### config.mk
export PLATFORM = asap7
export DESIGN_NAME = fifo_nibble_packer
export DESIGN_NICKNAME = d
export VERILOG_FILES = /design/src/rtl/fifo_nibble_packer.sv
export SDC_FILE = /design/constraint.sdc
export NUM_CORES = 1
export LEC_CHECK = 0
export ABC_AREA = 1
export CELL_PAD_IN_SITES_DETAIL_PLACEMENT = 1
export CELL_PAD_IN_SITES_GLOBAL_PLACEMENT = 2
export CORE_MARGIN = 1
export CORE_UTILIZATION = 45
export CORNER = WC
export DETAILED_ROUTE_END_ITERATION = 12
export DONT_BUFFER_PORTS = 1
export PLACE_DENSITY = 0.84
export SLEW_MARGIN = 5
export SYNTH_ARGS = -nofsm -noshare
export SYNTH_HDL_FRONTEND = slang
export SYNTH_SLANG_ARGS = --single-unit
### constraint.sdc
# times in ps, capacitances in fF
create_clock -name clk -period 559 [get_ports clk]
set_input_delay 83.85 -clock clk [delete_from_list [all_inputs] [get_ports clk]]
set_output_delay 83.85 -clock clk [all_outputs]
set_load 1 [all_outputs]
### src/rtl/fifo_nibble_packer.sv
// Packs pairs of nibbles read from a first-word-fall-through FIFO into bytes
// behind a valid/ready output, with flush support for a trailing half byte.
module fifo_nibble_packer #(
  parameter int NIBBLE_WIDTH = 4,
  parameter bit LOW_FIRST    = 1'b1
) (
  input  logic                      clk,
  input  logic                      rst_n,
  input  logic                      fifo_empty,
  input  logic [NIBBLE_WIDTH-1:0]   fifo_data,
  output logic                      fifo_pop,
  input  logic                      enable,
  input  logic                      flush,
  output logic                      out_valid,
  input  logic                      out_ready,
  output logic [2*NIBBLE_WIDTH-1:0] out_data,
  output logic                      out_partial,
  output logic                      out_parity,
  output logic [7:0]                byte_count
);

  localparam int BW = 2 * NIBBLE_WIDTH;

  typedef enum logic [1:0] {
    NEED_LO = 2'd0,
    NEED_HI = 2'd1,
    HOLD    = 2'd2
  } state_t;

  state_t                  state_reg, state_next;
  logic [NIBBLE_WIDTH-1:0] nib_reg, nib_next;
  logic [BW-1:0]           data_reg, data_next;
  logic                    partial_reg, partial_next;
  logic                    parity_reg, parity_next;
  logic [7:0]              count_reg, count_next;
  logic                    armed_reg;

  logic [BW-1:0] pair_byte;
  logic [BW-1:0] flush_byte;

  // The first popped nibble lands in the low or high half depending on LOW_FIRST.
  generate
    if (LOW_FIRST) begin : g_low_first
      assign pair_byte  = {fifo_data, nib_reg};
      assign flush_byte = {{NIBBLE_WIDTH{1'b0}}, nib_reg};
    end else begin : g_high_first
      assign pair_byte  = {nib_reg, fifo_data};
      assign flush_byte = {nib_reg, {NIBBLE_WIDTH{1'b0}}};
    end
  endgenerate

  // armed_reg blocks popping on the first edge after reset release.
  always_ff @(posedge clk or negedge rst_n) begin
    if (!rst_n) begin
      state_reg   <= NEED_LO;
      nib_reg     <= '0;
      data_reg    <= '0;
      partial_reg <= 1'b0;
      parity_reg  <= 1'b0;
      count_reg   <= 8'd0;
      armed_reg   <= 1'b0;
    end else begin
      state_reg   <= state_next;
      nib_reg     <= nib_next;
      data_reg    <= data_next;
      partial_reg <= partial_next;
      parity_reg  <= parity_next;
      count_reg   <= count_next;
      armed_reg   <= 1'b1;
    end
  end

  always_comb begin
    state_next   = state_reg;
    nib_next     = nib_reg;
    data_next    = data_reg;
    partial_next = partial_reg;
    parity_next  = parity_reg;
    count_next   = count_reg;
    fifo_pop     = 1'b0;

    case (state_reg)
      NEED_LO: begin
        if (armed_reg && enable && !fifo_empty) begin
          fifo_pop   = 1'b1;
          nib_next   = fifo_data;
          state_next = NEED_HI;
        end
      end
      NEED_HI: begin
        if (armed_reg && enable) begin
          if (!fifo_empty) begin
            fifo_pop     = 1'b1;
            data_next    = pair_byte;
            partial_next = 1'b0;
            parity_next  = ^pair_byte;
            state_next   = HOLD;
          end else if (flush) begin
            data_next    = flush_byte;
            partial_next = 1'b1;
            parity_next  = ^flush_byte;
            state_next   = HOLD;
          end
        end
      end
      HOLD: begin
        // Acceptance is a pure handshake and ignores enable.
        if (out_ready) begin
          count_next = count_reg + 8'd1;
          state_next = NEED_LO;
        end
      end
      default: begin
        state_next = NEED_LO;
      end
    endcase
  end

  assign out_valid   = (state_reg == HOLD);
  assign out_data    = data_reg;
  assign out_partial = partial_reg;
  assign out_parity  = parity_reg;
  assign byte_count  = count_reg;

endmodule

### asap7_excerpts/config.mk
# Some lines of asap7/config.mk
# A value set with ?= is a default, which the design's own settings replace.
export DONT_USE_CELLS          = *x1p*_ASAP7* *xp*_ASAP7*
export DONT_USE_CELLS          += SDF* ICG*
export MIN_ROUTING_LAYER       ?= M2
export MIN_CLK_ROUTING_LAYER   ?= M4
export MAX_ROUTING_LAYER       ?= M7
### asap7_excerpts/tech.lef
# Some lines of asap7/lef/asap7_tech_1x_201209.lef
LAYER M2
  TYPE ROUTING ;
  DIRECTION HORIZONTAL ;
  WIDTH 0.018 ;
  PITCH 0.045 0.036 ;
END M2
LAYER M3
  TYPE ROUTING ;
  DIRECTION VERTICAL ;
  PITCH 0.036 ;
  WIDTH 0.018 ;
END M3
LAYER M4
  TYPE ROUTING ;
  DIRECTION HORIZONTAL ;
  PITCH 0.048 ;
  WIDTH 0.024 ;
END M4
LAYER M5
  TYPE ROUTING ;
  DIRECTION VERTICAL ;
  PITCH 0.048 ;
  WIDTH 0.024 ;
END M5
LAYER M6
  TYPE ROUTING ;
  DIRECTION HORIZONTAL ;
  PITCH 0.064 ;
  WIDTH 0.032 ;
END M6
LAYER M7
  TYPE ROUTING ;
  DIRECTION VERTICAL ;
  PITCH 0.064 ;
  WIDTH 0.032 ;
  TYPE ROUTING ;
  DIRECTION VERTICAL ;
END M7
# Some lines of asap7/lef/asap7sc7p5t_28_R_1x_220121a.lef
SITE asap7sc7p5t
  CLASS CORE ;
  SIZE 0.054 BY 0.270 ;
END asap7sc7p5t
### asap7_excerpts/setRC.tcl
# Some lines of asap7/setRC.tcl
# Resistance in kohm and capacitance in fF, per um of wire. Final timing uses extracted values instead.
set_layer_rc -layer M2 -resistance 4.62311E-02 -capacitance 1.84542E-01
set_layer_rc -layer M3 -resistance 3.63251E-02 -capacitance 1.53955E-01
set_layer_rc -layer M4 -resistance 2.03083E-02 -capacitance 1.89434E-01
set_layer_rc -layer M5 -resistance 1.93005E-02 -capacitance 1.71593E-01
set_layer_rc -layer M6 -resistance 1.18619E-02 -capacitance 1.76146E-01
set_layer_rc -layer M7 -resistance 1.25311E-02 -capacitance 1.47030E-01
set_wire_rc -signal -resistance 3.23151E-02 -capacitance 1.73323E-01
set_wire_rc -clock -resistance 5.13971E-02 -capacitance 1.44549E-01
### asap7_excerpts/cells.lib
/* Parts of the Liberty data used for synthesis and timing (excerpt, values as in the source).
   Cells: for some kinds of gate, the type with the most instances after synthesis of the first run.
   It also covers part of the worst setup path after layout of the first run. Delay tables are given
   for some arcs of that path. Further tables are examples, with their first few index points only.
   Units and nominal conditions, the same in each file, are given once. Everything else is left out.
   */
/* asap7/lib/NLDM/asap7sc7p5t_INVBUF_RVT_SS_nldm_220122.lib.gz */
library (asap7sc7p5t_INVBUF_RVT_SS_nldm_211120) {
  delay_model : table_lookup;
  capacitive_load_unit (1,ff);
  leakage_power_unit : "1pW";
  time_unit : "1ps";
  voltage_unit : "1V";
  nom_temperature : 100;
  nom_voltage : 0.63;
  operating_conditions (PVT_0P63V_100C) {
    process : 1;
    temperature : 100;
    voltage : 0.63;
  }
  lu_table_template (delay_template_7x7_x1) {
    variable_1 : input_net_transition;
    variable_2 : total_output_net_capacitance;
  }
  cell (INVx1_ASAP7_75t_R) {
    area : 0.04374;
    leakage_power () {
      value : 707.158;
    }
    pin (Y) {
      direction : output;
      function : "!A";
      max_capacitance : 46.08;
    }
    pin (A) {
      direction : input;
      capacitance : 0.578766;
    }
  }
  cell (INVx2_ASAP7_75t_R) {
    area : 0.05832;
    pin (Y) {
      direction : output;
      function : "!A";
      max_capacitance : 92.16;
      timing () {
        related_pin : "A";
        timing_sense : negative_unate;
        timing_type : combinational;
        cell_rise (delay_template_7x7_x1) {
          index_1 ("5, 10, 20, 40, 80, 160, 320");
          index_2 ("1.44, 2.88, 5.76, 11.52, 23.04, 46.08, 92.16");
          values ( \
            "9.24584, 13.9292, 23.2217, 41.7422, 78.5059, 152.194, 299.513", \
            "10.9434, 15.7006, 24.985, 43.476, 80.2601, 153.899, 301.223", \
            "14.43, 19.3887, 28.6687, 47.0249, 83.9176, 157.628, 304.745", \
            "19.1038, 26.0429, 36.1645, 54.5015, 91.3986, 164.954, 312.827", \
            "25.2373, 34.8508, 49.1032, 69.9361, 106.631, 179.957, 326.987", \
            "33.0349, 46.119, 65.9546, 95.3076, 137.415, 210.504, 357.275", \
            "42.7588, 60.8245, 88.3944, 128.872, 187.182, 271.311, 419" \
          );
        }
      }
    }
    pin (A) {
      direction : input;
      capacitance : 1.10936;
    }
  }
}
/* asap7/lib/NLDM/asap7sc7p5t_SEQ_RVT_SS_nldm_220123.lib */
library (asap7sc7p5t_SEQ_RVT_SS_nldm_220123) {
  power_lut_template (passive_power_template_7x1) {
    variable_1 : input_transition_time;
  }
  cell (DFFASRHQNx1_ASAP7_75t_R) {
    area : 0.37908;
    leakage_power () {
      value : 4004.39;
    }
    pin (QN) {
      direction : output;
      function : "IQN";
      max_capacitance : 46.08;
    }
    pin (CLK) {
      direction : input;
      capacitance : 0.433982;
      internal_power () {
        when : "(!D * !RESETN * !SETN * !QN)";
        rise_power (passive_power_template_7x1) {
          index_1 ("5, 10, 20");
          values ( \
            "0.212268, 0.210696, 0.208206" \
          );
        }
      }
    }
    pin (D) {
      direction : input;
      capacitance : 0.527811;
    }
    pin (RESETN) {
      direction : input;
      capacitance : 0.704025;
    }
    pin (SETN) {
      direction : input;
      capacitance : 1.02641;
    }
    ff (IQN,IQNN) {
      clear : "!SETN";
      clocked_on : "CLK";
      next_state : "!D";
      preset : "!RESETN";
    }
  }
}
/* asap7/lib/NLDM/asap7sc7p5t_SIMPLE_RVT_SS_nldm_211120.lib.gz */
library (asap7sc7p5t_SIMPLE_RVT_SS_nldm_211120) {
  lu_table_template (delay_template_7x7_x1) {
    variable_1 : input_net_transition;
    variable_2 : total_output_net_capacitance;
  }
  power_lut_template (power_template_7x7_x1) {
    variable_1 : input_transition_time;
    variable_2 : total_output_net_capacitance;
  }
  cell (AND2x2_ASAP7_75t_R) {
    area : 0.08748;
    pin (Y) {
      direction : output;
      function : "(A * B)";
      max_capacitance : 92.16;
      timing () {
        related_pin : "B";
        timing_sense : positive_unate;
        timing_type : combinational;
        cell_rise (delay_template_7x7_x1) {
          index_1 ("5, 10, 20, 40, 80, 160, 320");
          index_2 ("1.44, 2.88, 5.76, 11.52, 23.04, 46.08, 92.16");
          values ( \
            "27.9971, 33.6814, 43.6938, 62.556, 99.6417, 173.513, 321.044", \
            "29.6422, 35.3243, 45.3045, 64.2141, 101.282, 175.126, 322.664", \
            "32.8624, 38.5289, 48.544, 67.4141, 104.511, 178.392, 325.949", \
            "39.1545, 44.7979, 54.791, 73.6516, 110.788, 184.788, 332.309", \
            "48.3686, 54.1786, 64.3634, 83.3068, 120.4, 194.307, 341.884", \
            "61.0362, 67.081, 77.093, 96.362, 133.583, 207.427, 354.98", \
            "77.367, 84.0879, 94.6544, 113.627, 150.68, 225.064, 372.528" \
          );
        }
      }
    }
    pin (A) {
      direction : input;
      capacitance : 0.447496;
    }
    pin (B) {
      direction : input;
      capacitance : 0.490388;
    }
  }
  cell (NOR2x1_ASAP7_75t_R) {
    area : 0.08748;
    leakage_power () {
      value : 1352.53;
    }
    pin (Y) {
      direction : output;
      function : "(!A * !B)";
      max_capacitance : 46.08;
      internal_power () {
        related_pin : "B";
        rise_power (power_template_7x7_x1) {
          index_1 ("5, 10, 20");
          index_2 ("0.72, 1.44, 2.88");
          values ( \
            "0.179063, 0.181669, 0.1831", \
            "0.174262, 0.177388, 0.180003", \
            "0.170389, 0.172932, 0.176836" \
          );
        }
      }
    }
    pin (A) {
      direction : input;
      capacitance : 0.940205;
    }
    pin (B) {
      direction : input;
      capacitance : 0.955654;
    }
  }
}
## Use of the excerpt's cells after synthesis of the first run

Instances and area:

| cell type | count | area of all instances (um^2) |
|---|---|---|
| DFFASRHQNx1 | 25 | 9.477 |
| INVx1 | 19 | 0.831 |
| NOR2x1 | 13 | 1.137 |
| INVx2 | 6 | 0.350 |
| AND2x2 | 3 | 0.262 |
| other types (20) | 55 | 6.809 |
| total | 121 | 18.867 |

## Worst setup path after layout of the first run, arc by arc

Loads are pin plus wire capacitance. Wire resistance can move a delay away from a plain table lookup.

- Kind: reg-to-output
- Clock arrival at the launching flip-flop: 75.2 ps

Arc by arc:

| cell type | timing arc | transitions | wire delay to the input (ps) | input transition (ps) | fanout | load (fF) | cell delay (ps) | output arrival (ps) |
|---|---|---|---|---|---|---|---|---|
| DFFASRHQNx1 | CLK -> QN | rise -> fall | 0.0 | 68.0 | 1 | 1.17 | 106.4 | 181.5 |
| INVx2 | A -> Y | fall -> rise | 0.1 | 40.7 | 1 | 2.03 | 22.0 | 203.6 |
| NAND2x2 | B -> Y | rise -> fall | 0.3 | 26.1 | 2 | 2.17 | 17.1 | 220.9 |
| NOR2x1 | B -> Y | fall -> rise | 0.1 | 18.6 | 2 | 1.29 | 19.8 | 240.9 |
| AND2x2 | B -> Y | rise -> rise | 0.1 | 26.4 | 1 | 1.33 | 34.4 | 275.3 |

- Arrival: 275.5 ps
- Required time: 475.2 ps
- Path slack: 199.7 ps

==> flow_metrics.env, run 1 <==
export IMPL_status="completed"
export IMPL_synth_adder_area_share_pct=0
export IMPL_cts_root_buf="BUFx2"
export IMPL_fmax_ghz=2.78
export IMPL_seq_area_um2=9.48
export IMPL_worstPathCellList="INVx2, NAND2x2, NOR2x1, AND2x2"
export IMPL_tns_ps=0
export IMPL_synthXorXnorAreaFrac_pct=11.9
export IMPL_hp_class="primary input to flop"
export IMPL_drive_gt1_share_pct=29.2
export IMPL_worstSkewPairLatency_ps=76
export IMPL_die_h_um=8.47
export IMPL_cts_sinks=25
export IMPL_grt_max_degree=26
export IMPL_setup_viol=0
export IMPL_m4_length_um=35
export IMPL_dr_pass1_iters=3
export IMPL_cp_data_arrival_time_ps=275
export IMPL_synthSimpleGateAreaFrac_pct=16.4
export IMPL_hold_violations=0
export IMPL_dieArea_um2=71.8
export IMPL_area_growth_pct=15.0
export IMPL_drc_errors=0
export IMPL_ys_flop_type="DFFASRHQNx1"
export IMPL_row_count=23
export IMPL_finClkSkew_ps=7.84
export IMPL_dp_slack_ps=219
export IMPL_path_clk_slew_ps=69
export IMPL_clk_path_buf_depth=2
export IMPL_cpMaxStageDelayCell="DFFASRHQNx1"
export IMPL_powerDensity_nw_per_um2=6580
export IMPL_synth_warnings=1
export IMPL_critPathMaxStageDelay_ps=106
export IMPL_drtIter0Drc=17
export IMPL_worst_setup_path_type="flop to output pin"
export IMPL_antenna_left=0
export IMPL_min_period_ps=359
export IMPL_synth_area_um2=18.9
export IMPL_peakVddDrop_uv=2390
export IMPL_grt_first_pass_wirelength_um=506
export IMPL_dieWidth_um=8.47
export IMPL_ys_ff_latch=25
export IMPL_hpwl_um=240
export IMPL_syn_avg_cell_area_um2=0.156
export IMPL_cts_buffers_inserted=3
export IMPL_num_io_pins=30
export IMPL_portBuffers=0
export IMPL_routabilityCongestion=0.484
export IMPL_p_leak_nw=183
export IMPL_vias=1063
export IMPL_synth_distinct_cells=25
export IMPL_slew_violations=0
export IMPL_core_um2=39.9
export IMPL_synth_seq_area_share_pct=50.2
export IMPL_cp_end_kind="output pin"
export IMPL_crit_fanout=2
export IMPL_grt_use_total_pct=5.91
export IMPL_vias_per_cell=5.32
export IMPL_diodes=0
export IMPL_fin_crit_sh_pct=64.3
export IMPL_crit_path_start_kind="flop"
export IMPL_grt_overflow=0
export IMPL_wl_m2_um=125
export IMPL_fin_ws_ps=200
export IMPL_slew_headroom_pct=46.6
export IMPL_n_fill_cell=276
export IMPL_worstPathRequired_ps=475
export IMPL_first_global_vias=1053
export IMPL_final_nets=165
export IMPL_rsz0062_at_grt="false"
export IMPL_synthCells=121
export IMPL_worstMarginPinSlew_ps=171
export IMPL_ys_async_sr_fraction_pct=100
export IMPL_wirelength_um=314
export IMPL_reg2reg_depth=5
export IMPL_wl_m3_um=135
export IMPL_cts_tree="done"
export IMPL_multi_input_area_um2=7.70
export IMPL_wl_per_cell_um=1.57
export IMPL_htreeDepth=1
export IMPL_initial_core_util_pct=47.3
export IMPL_synth_comb_area_leader="simple AND/OR/NAND/NOR gates"
export IMPL_min_path_cells=2
export IMPL_drv_cap=0
export IMPL_synth_compound_area_share_pct=12.5
==> power breakdown <==
part / internal (W) / switching (W) / leakage (nW)
registers: 0.0000578 / 0.0000101 / 57.9
logic: 0.0000299 / 0.0000265 / 120
clock network: 0.00000517 / 0.0000130 / 4.24
==> cells in the final DEF, fill, tap and decap left out <==
| cell | Yosys | layout |
|---|---|---|
| NAND3x1 | 1 | 1 |
| AND3x1 | 5 | 5 |
| TIEHIx1 | 1 | 26 |
| AND2x2 | 3 | 3 |
| DFFASRHQNx1 | 25 | 25 |
| INVx4 | 0 | 1 |
| NOR2x2 | 1 | 1 |
| BUFx2 | 0 | 9 |
| OAI21x1 | 1 | 1 |
| AO21x2 | 1 | 1 |
| INVx2 | 6 | 6 |
| AOI21x1 | 5 | 5 |
| INVx6 | 1 | 1 |
| AO21x1 | 10 | 10 |
| NAND2x1 | 4 | 4 |
| NOR2x1 | 13 | 13 |
| AND3x2 | 1 | 1 |
| INVx1 | 19 | 19 |
| NAND2x2 | 1 | 1 |
| AND3x4 | 1 | 1 |
| XNOR2x2 | 3 | 3 |
| AND2x4 | 1 | 1 |
| AO22x2 | 4 | 4 |
| OA21x2 | 1 | 1 |
| XOR2x2 | 11 | 11 |
==> cells by family (layout without fill, tap and decap cells) <==
family / count (synthesis) / in the layout
flip-flops: 25 / 25
other: 1 / 26
AND/OR/NAND/NOR: 31 / 31
buffers and inverters: 28 / 36
AO/OA/AOI/OAI: 22 / 22
XOR/XNOR: 14 / 14
==> cell usage after synthesis (3+ instances only) <==
cell / number / area share [%]
AND2x2: 3 / 1.4
NOR2x1: 13 / 6.0
NAND2x1: 4 / 1.9
DFFASRHQNx1: 25 / 50
INVx2: 6 / 1.9
INVx1: 19 / 4.4
XOR2x2: 11 / 9.4
AO21x1: 10 / 4.6
AO22x2: 4 / 3.1
AND3x1: 5 / 2.3
XNOR2x2: 3 / 2.6
AOI21x1: 5 / 3.1
==> worst max-delay path, delay by kind of cell, from the launching register on <==
family,cells,cell delay [ps]
and+or+nand+nor,3,71
buffers and inverters,1,22
DFF,1,106
==> layout make-up <==
type | count | share of cell area (%)
inverter | 26 | 5.98
timing repair buffer | 6 | 2.02
clock buffer | 3 | 1.01
clock inverter | 1 | 0.403
tie | 26 | 5.24
sequential | 25 | 43.7
tap | 46 | 6.18
multi-input combinational | 67 | 35.5
==> metrics by stage <==
stage / cell area, um^2 / util [%] / power (W) / instances / hold slack [ps]
6_report: 21.7 / 54.4 / 0.000143 / 200 / 7.10
5_1_grt: 21.7 / 54.4 / 0.000149 / 200 / 2.65
4_1_cts: 21.6 / 54.2 / 0.000144 / 199 / 3.49
3_5_place_dp: 21.0 / 52.5 / 0.000125 / 190 / 56.3
3_3_place_gp: 21.0 / 52.5 / 0.000124 / 190 / 56.5
2_1_floorplan: 20.0 / - / 0.000120 / 146 / 55.6
==> per-layer routing <==
layer	track usage [%]	share of wire, %	vias up
M1	-	-	407
M2	13.2	40	587
M3	10.8	43	51
M4	2.92	11	18
M5	2.38	5.4	0
M6	0	0	0
M7	0	0	-
==> worst paths after layout <==
| check | startpoint | end | slack [ps] |
|---|---|---|---|
| worst max-delay path | armed_reg | fifo_pop | 200 |
| worst min-delay path | out_ready | byte_count[5] | 7 |
| worst max register to register | state_reg[1] | byte_count[4] | 217 |
| worst min register to register | byte_count[6] | byte_count[6] | 84 |
| max in group asynchronous | rst_n | out_data[0] | 491 |
| min in group asynchronous | rst_n | byte_count[6] | 24 |
==> what timing repair did <==
action | 4_1_cts | 5_1_grt
hold buffers | 5 | 1
setup buffers | 0 | 0
resized for setup | 0 | 0
hold endpoints to repair | 33 | 1
setup endpoints to repair | 0 | 0
Power figures use the tool's default switching activity.
==> run 2: changes to the inputs <==
Settings changed: ABC_AREA 1 to 0, CORE_UTILIZATION 45 to 37, PLACE_DENSITY 0.84 to 0.75.
Clock period 559 ps to 320 ps, I/O delays scaled along.
==> run 2 against run 1 <==
The run now ends with setup timing unresolved. Cell count increased by 17%. Highest routed layer unchanged. Count of clock-buffer cells in the layout increased by 1. Power increased by 98%. Die area increased by 12%. Largest power group is now combinational cells. Via count increased by 23%. Critical path type is now flop to flop.
==> flow_metrics.env, run 2 <==
export IMPL_worstPathRequired_ps=369
export IMPL_cp_data_arrival_time_ps=376
export IMPL_cp_end_kind="flop"
export IMPL_hp_class="primary input to flop"
export IMPL_worst_setup_path_type="flop to flop"
export IMPL_synth_seq_area_share_pct=52.6
export IMPL_cts_tree="done"
export IMPL_grt_first_pass_wirelength_um=603
export IMPL_vias_per_cell=5.60
export IMPL_slew_violations=0
export IMPL_worstSetupEndpoint="nib_reg[1]"
export IMPL_die_h_um=8.98
export IMPL_clk_path_buf_depth=2
export IMPL_drtIter0Drc=38
export IMPL_grt_use_total_pct=6.12
export IMPL_fmax_ghz=3.05
export IMPL_synth_warnings=1
export IMPL_vias=1310
export IMPL_cts_sinks=25
export IMPL_status="finished with violations"
export IMPL_min_path_cells=3
export IMPL_reg2reg_depth=4
export IMPL_synth_area_um2=18.0
export IMPL_wirelength_um=380
export IMPL_first_global_vias=1267
export IMPL_ys_ff_latch=25
export IMPL_grt_overflow=0
export IMPL_crit_fanout=5
export IMPL_powerDensity_nw_per_um2=11700
export IMPL_slew_headroom_pct=47.1
export IMPL_htreeDepth=1
export IMPL_row_count=25
export IMPL_final_nets=195
export IMPL_fin_crit_sh_pct=102
export IMPL_drv_cap=0
export IMPL_setup_viol=14
export IMPL_wl_per_cell_um=1.62
export IMPL_final_cell_area_um2=24.2
export IMPL_ys_async_sr_fraction_pct=100
export IMPL_rrSetupSlack_ps=-8
export IMPL_rr_startpoint="state_reg[1]"
export IMPL_fin_ws_ps=-7.88
export IMPL_drive_gt1_share_pct=39.1
export IMPL_p_leak_nw=226
export IMPL_min_period_ps=328
export IMPL_portBuffers=0
export IMPL_worstMarginPinSlew_ps=169
export IMPL_cts_root_buf="BUFx2"
export IMPL_synth_most_common_cell="DFFASRHQNx1"
export IMPL_crit_path_start_kind="flop"
export IMPL_synthCells=117
export IMPL_peakVddDrop_uv=2030
export IMPL_grt_max_degree=26
export IMPL_synthTopCellsByArea="DFFASRHQNx1, XNOR2x2, INVx1"
export IMPL_synth_top_area_share_pct=52.6
export IMPL_worstReg2RegEnd="nib_reg[1]"
export IMPL_ys_flop_type="DFFASRHQNx1"
export IMPL_dp_slack_ps=-8.13
export IMPL_finClkSkew_ps=8.49
export IMPL_area_growth_pct=34.3
export IMPL_routabilityCongestion=0.503
export IMPL_num_io_pins=30
export IMPL_syn_avg_cell_area_um2=0.154
export IMPL_initial_core_util_pct=38.6
export IMPL_cts_buffers_inserted=3
export IMPL_core_um2=46.7
export IMPL_drc_errors=0
export IMPL_dr_pass1_iters=2
export IMPL_hpwl_um=285
export IMPL_synth_distinct_cells=24
export IMPL_dieArea_um2=80.6
export IMPL_post_dp_cell_area_um2=22.2
export IMPL_antenna_left=0
export IMPL_tns_ps=-82.7
export IMPL_final_cell_mix="BUFx2, TIEHIx1, DFFASRHQNx1"
export IMPL_worstSkewPairLatency_ps=74
export IMPL_dieWidth_um=8.98
export IMPL_rsz0062_at_grt="true"
export IMPL_yosys_top_cells_count="DFFASRHQNx1, INVx1, XNOR2x2"
export IMPL_wl_m2_um=145
export IMPL_violations="setup timing"
export IMPL_n_fill_cell=339
export IMPL_hold_violations=0
export IMPL_final_common_cell="BUFx2"
export IMPL_yosys_area_top_type="DFFASRHQNx1"
export IMPL_wl_m3_um=173
export IMPL_path_clk_slew_ps=65
export IMPL_crit_start="state_reg[1]"
export IMPL_m4_length_um=42
export IMPL_diodes=0
==> run 2: changes by cell type after synthesis, moves of 5 or more <==
cell	delta
AND4x1	+8
INVx1	+5
INVx2	-6
NOR2x1	-12
XNOR2x2	+6
XOR2x2	-8
==> run 2: worst max-delay path, stage by stage, from the launching register on <==
cell and delay, ps:
DFFASRHQNx1 112, INVx2 25, OR5x1 98, NAND2x1 30, OA21x2 36
==> run 2: cells by family after synthesis <==
family                 after synthesis  share of synthesized area, %
AO/OA/AOI/OAI                       19                          11.5
other                                1                         0.243
buffers and inverters               27                          7.12
AND/OR/NAND/NOR                     32                          16.9
flip-flops                          25                          52.6
XOR/XNOR                            13                          11.7
==> run 2: where the power goes <==
part           switching [W]  leakage [nW]  internal [W]   total, W
registers          0.0000148          62.5      0.000107   0.000121
clock network      0.0000209          3.77    0.00000995  0.0000308
logic              0.0000579           160     0.0000726   0.000131
==> run 2: what timing repair did <==
item                                    4_1_cts  5_1_grt
hold endpoints to repair                     37        0
resized for setup                            15        6
hold buffers                                 12        0
endpoints found under the setup margin       14       22
pin swaps                                     7        8
setup buffers                                 2        1
cloned                                        1        0
==> run 2: layer usage <==
layer | up-vias | global-route usage (%) | share of wire, %
M1 | 490 | - | -
M2 | 728 | 13.0 | 38
M3 | 74 | 11.5 | 46
M4 | 18 | 2.89 | 11
M5 | 0 | 2.58 | 4.7
M6 | 0 | 0 | 0
M7 | - | 0 | 0
==> run 2: worst min-delay path by stage <==
stage                         start       endpoint  slack, ps
after global routing      out_ready   state_reg[1]        0.8
after detailed placement      rst_n  byte_count[6]         21
final                     out_ready   state_reg[1]          4
after global placement        rst_n  byte_count[7]         21
after floorplan               rst_n      armed_reg         20
after CTS                 out_ready   state_reg[1]          3
==> run 2: cell type report <==
| class | instances | area [um^2] | share of cell area [%] |
|---|---|---|---|
| clock buffer | 4 | 0.292 | 1.20 |
| inverter | 24 | 1.11 | 4.58 |
| multi-input combinational | 64 | 7.33 | 30.3 |
| sequential | 25 | 9.48 | 39.2 |
| tap | 50 | 1.46 | 6.02 |
| tie | 26 | 1.14 | 4.70 |
| timing repair buffer | 41 | 3.40 | 14.0 |
==> run 2: per-stage QoR <==
step                      utilization (%)  instances  total power [W]  hold WS (ps)
after detailed placement             47.6        214         0.000244          20.6
after CTS                            51.4        233         0.000284          3.46
after global routing                 51.9        234         0.000295         0.753
after floorplan                         -        142         0.000211          19.8
after global placement               47.6        214         0.000241          20.6
final                                51.9        234         0.000283          3.75
==> run 3: changes to the inputs <==
Settings changed: CORE_UTILIZATION 37 to 24, PLACE_DENSITY 0.75 to 0.53.
==> run 3 against run 2 <==
The run still ends with setup timing unresolved. Clock skew decreased by 1.4 ps. Non-clock buffer count unchanged. First-iteration DRC count decreased by 71%. Critical path type unchanged. Final area increased by 1.0%. Routed wire length increased by 7.1%. Cell count increased by 5.1%. Critical path depth increased by 1. Maximum frequency decreased by 1.6%. Power decreased by 0.41%.
==> flow_metrics.env, run 3 (synthesis gave the netlist of run 2 again) <==
export IMPL_core_um2=71.9
export IMPL_cts_tree="done"
export IMPL_antenna_left=0
export IMPL_grt_overflow=0
export IMPL_worstMarginPinSlew_ps=174
export IMPL_p_clk_share_pct=11.4
export IMPL_dp_slack_ps=-9.60
export IMPL_rr_startpoint="state_reg[1]"
export IMPL_rsz0062_at_grt="true"
export IMPL_seq_power_share_pct=43.2
export IMPL_peakVddDrop_uv=1820
export IMPL_hp_class="primary input to flop"
export IMPL_cts_sinks=25
export IMPL_drtIter0Drc=11
export IMPL_fin_crit_sh_pct=104
export IMPL_drv_cap=0
export IMPL_reg2reg_depth=5
export IMPL_cp_end_kind="flop"
export IMPL_fin_cells=246
export IMPL_p_switching_w=0.0000943
export IMPL_cts_buffers_inserted=3
export IMPL_row_count=31
export IMPL_seq_area_um2=9.48
export IMPL_combPwrFrac_pct=45.3
export IMPL_htreeDepth=1
export IMPL_drive_gt1_share_pct=39.1
export IMPL_fmax_ghz=3.00
export IMPL_first_global_vias=1296
export IMPL_worst_setup_path_type="flop to flop"
export IMPL_num_io_pins=30
export IMPL_hold_violations=0
export IMPL_min_period_ps=333
export IMPL_internal_power_w=0.000187
export IMPL_dr_pass1_iters=2
export IMPL_violations="setup timing"
export IMPL_cts_root_buf="BUFx2"
export IMPL_critPathTopFamily="flip-flops"
export IMPL_min_path_cells=3
export IMPL_post_place_cells=225
export IMPL_final_nets=195
export IMPL_holdCritStartpoint="out_ready"
export IMPL_slew_violations=0
export IMPL_min_to="state_reg[1]"
export IMPL_slew_headroom_pct=45.5
export IMPL_final_cell_mix="BUFx2, TIEHIx1, DFFASRHQNx1"
export IMPL_hpwl_um=299
export IMPL_n_fill_cell=425
export IMPL_wl_per_cell_um=1.65
export IMPL_routabilityCongestion=0.508
export IMPL_multi_input_area_um2=7.36
export IMPL_vias=1281
export IMPL_crit_fanout=3
export IMPL_clk_path_buf_depth=2
export IMPL_worstReg2RegEnd="byte_count[7]"
export IMPL_powerDensity_nw_per_um2=11500
export IMPL_diodes=0
export IMPL_status="finished with violations"
export IMPL_vias_per_cell=5.21
export IMPL_initial_core_util_pct=25.1
export IMPL_setup_viol=13
export IMPL_area_growth_pct=35.7
export IMPL_worstPathCellList="INVx2, BUFx3, AND4x2, AND4x1, XNOR2x2"
export IMPL_rrSetupSlack_ps=-13
export IMPL_final_common_cell="BUFx2"
export IMPL_wirelength_um=407
export IMPL_path_clk_slew_ps=68
export IMPL_power_total_w=0.000282
export IMPL_cp_buffers_inverters=2
export IMPL_finClkSkew_ps=7.10
export IMPL_worstPathRequired_ps=378
export IMPL_worstSkewPairLatency_ps=74
export IMPL_fin_ws_ps=-13.3
export IMPL_die_h_um=10.7
export IMPL_grt_max_degree=26
export IMPL_drc_errors=0
export IMPL_cp_data_arrival_time_ps=392
export IMPL_swShare_pct=33.5
export IMPL_grt_first_pass_wirelength_um=644
export IMPL_cpMaxStageDelayCell="DFFASRHQNx1"
export IMPL_critPathMaxStageDelay_ps=121
export IMPL_grt_use_total_pct=4.58
export IMPL_dieArea_um2=114
export IMPL_p_leak_nw=224
export IMPL_crit_path_start_kind="flop"
export IMPL_portBuffers=0
export IMPL_dieWidth_um=10.7
==> run 3: area by class of cell <==
cell class	count	area share, %
Tap cell	62	7.39
Inverter	24	4.47
Multi-Input combinational cell	64	30.1
Clock buffer	4	1.19
Sequential cell	25	38.8
Timing Repair Buffer	41	13.4
Tie cell	26	4.65
==> run 3: worst max-delay path by stage <==
stage          cells after the start       endpoint     startpoint  slack [ps]
2_1_floorplan                      4  byte_count[6]   state_reg[0]         -25
3_3_place_gp                       4  byte_count[6]   state_reg[0]          -5
3_5_place_dp                       3  byte_count[6]  byte_count[0]         -10
4_1_cts                            5  byte_count[7]   state_reg[1]         -22
5_1_grt                            5  byte_count[7]   state_reg[1]         -20
6_report                           5  byte_count[7]   state_reg[1]         -13
==> run 3: worst reg2reg max path: stages (launching register included) <==
cell and delay (ps):
DFFASRHQNx1 121, INVx2 25, BUFx3 28, AND4x2 57, AND4x1 51, XNOR2x2 34
==> run 3: repair_timing <==
item	4_1_cts	5_1_grt
endpoints found under the hold margin	37	0
gates cloned	1	0
hold buffers	12	0
resized for setup	6	6
endpoints found under the setup margin	15	23
setup buffers	2	2
pin swaps	7	5
==> run 3: power by group through the flow <==
stage | Clock (W) | Combinational (W) | Sequential [W]
global placement | 0 | 0.000119 | 0.000124
global route | 0.0000351 | 0.000136 | 0.000124
CTS | 0.0000336 | 0.000127 | 0.000122
finish | 0.0000323 | 0.000128 | 0.000122
detailed placement | 0 | 0.000120 | 0.000124
floorplan | 0 | 0.0000846 | 0.000126
==> run 3: through the flow <==
step / TNS (ps) / hold WS [ps] / utilization [%] / instance area [um^2]
floorplan: -76.6 / 19.8 / - / 19.1
global placement: -4.67 / 20.7 / 31.4 / 22.6
detailed placement: -13.7 / 20.6 / 31.4 / 22.6
CTS: -121 / 1.22 / 33.6 / 24.2
global route: -240 / 4.47 / 34.0 / 24.5
finish: -88.4 / 7.54 / 34.0 / 24.5
==> run 3: routing by layer <==
metal	wire length (um)	vias up	share of wire [%]	track usage, %
M1	-	489	-	-
M2	172	724	42	10.3
M3	185	49	45	8.69
M4	31	19	7.6	1.88
M5	16	0	3.9	1.61
M6	0	0	0	0
M7	0	-	0	0
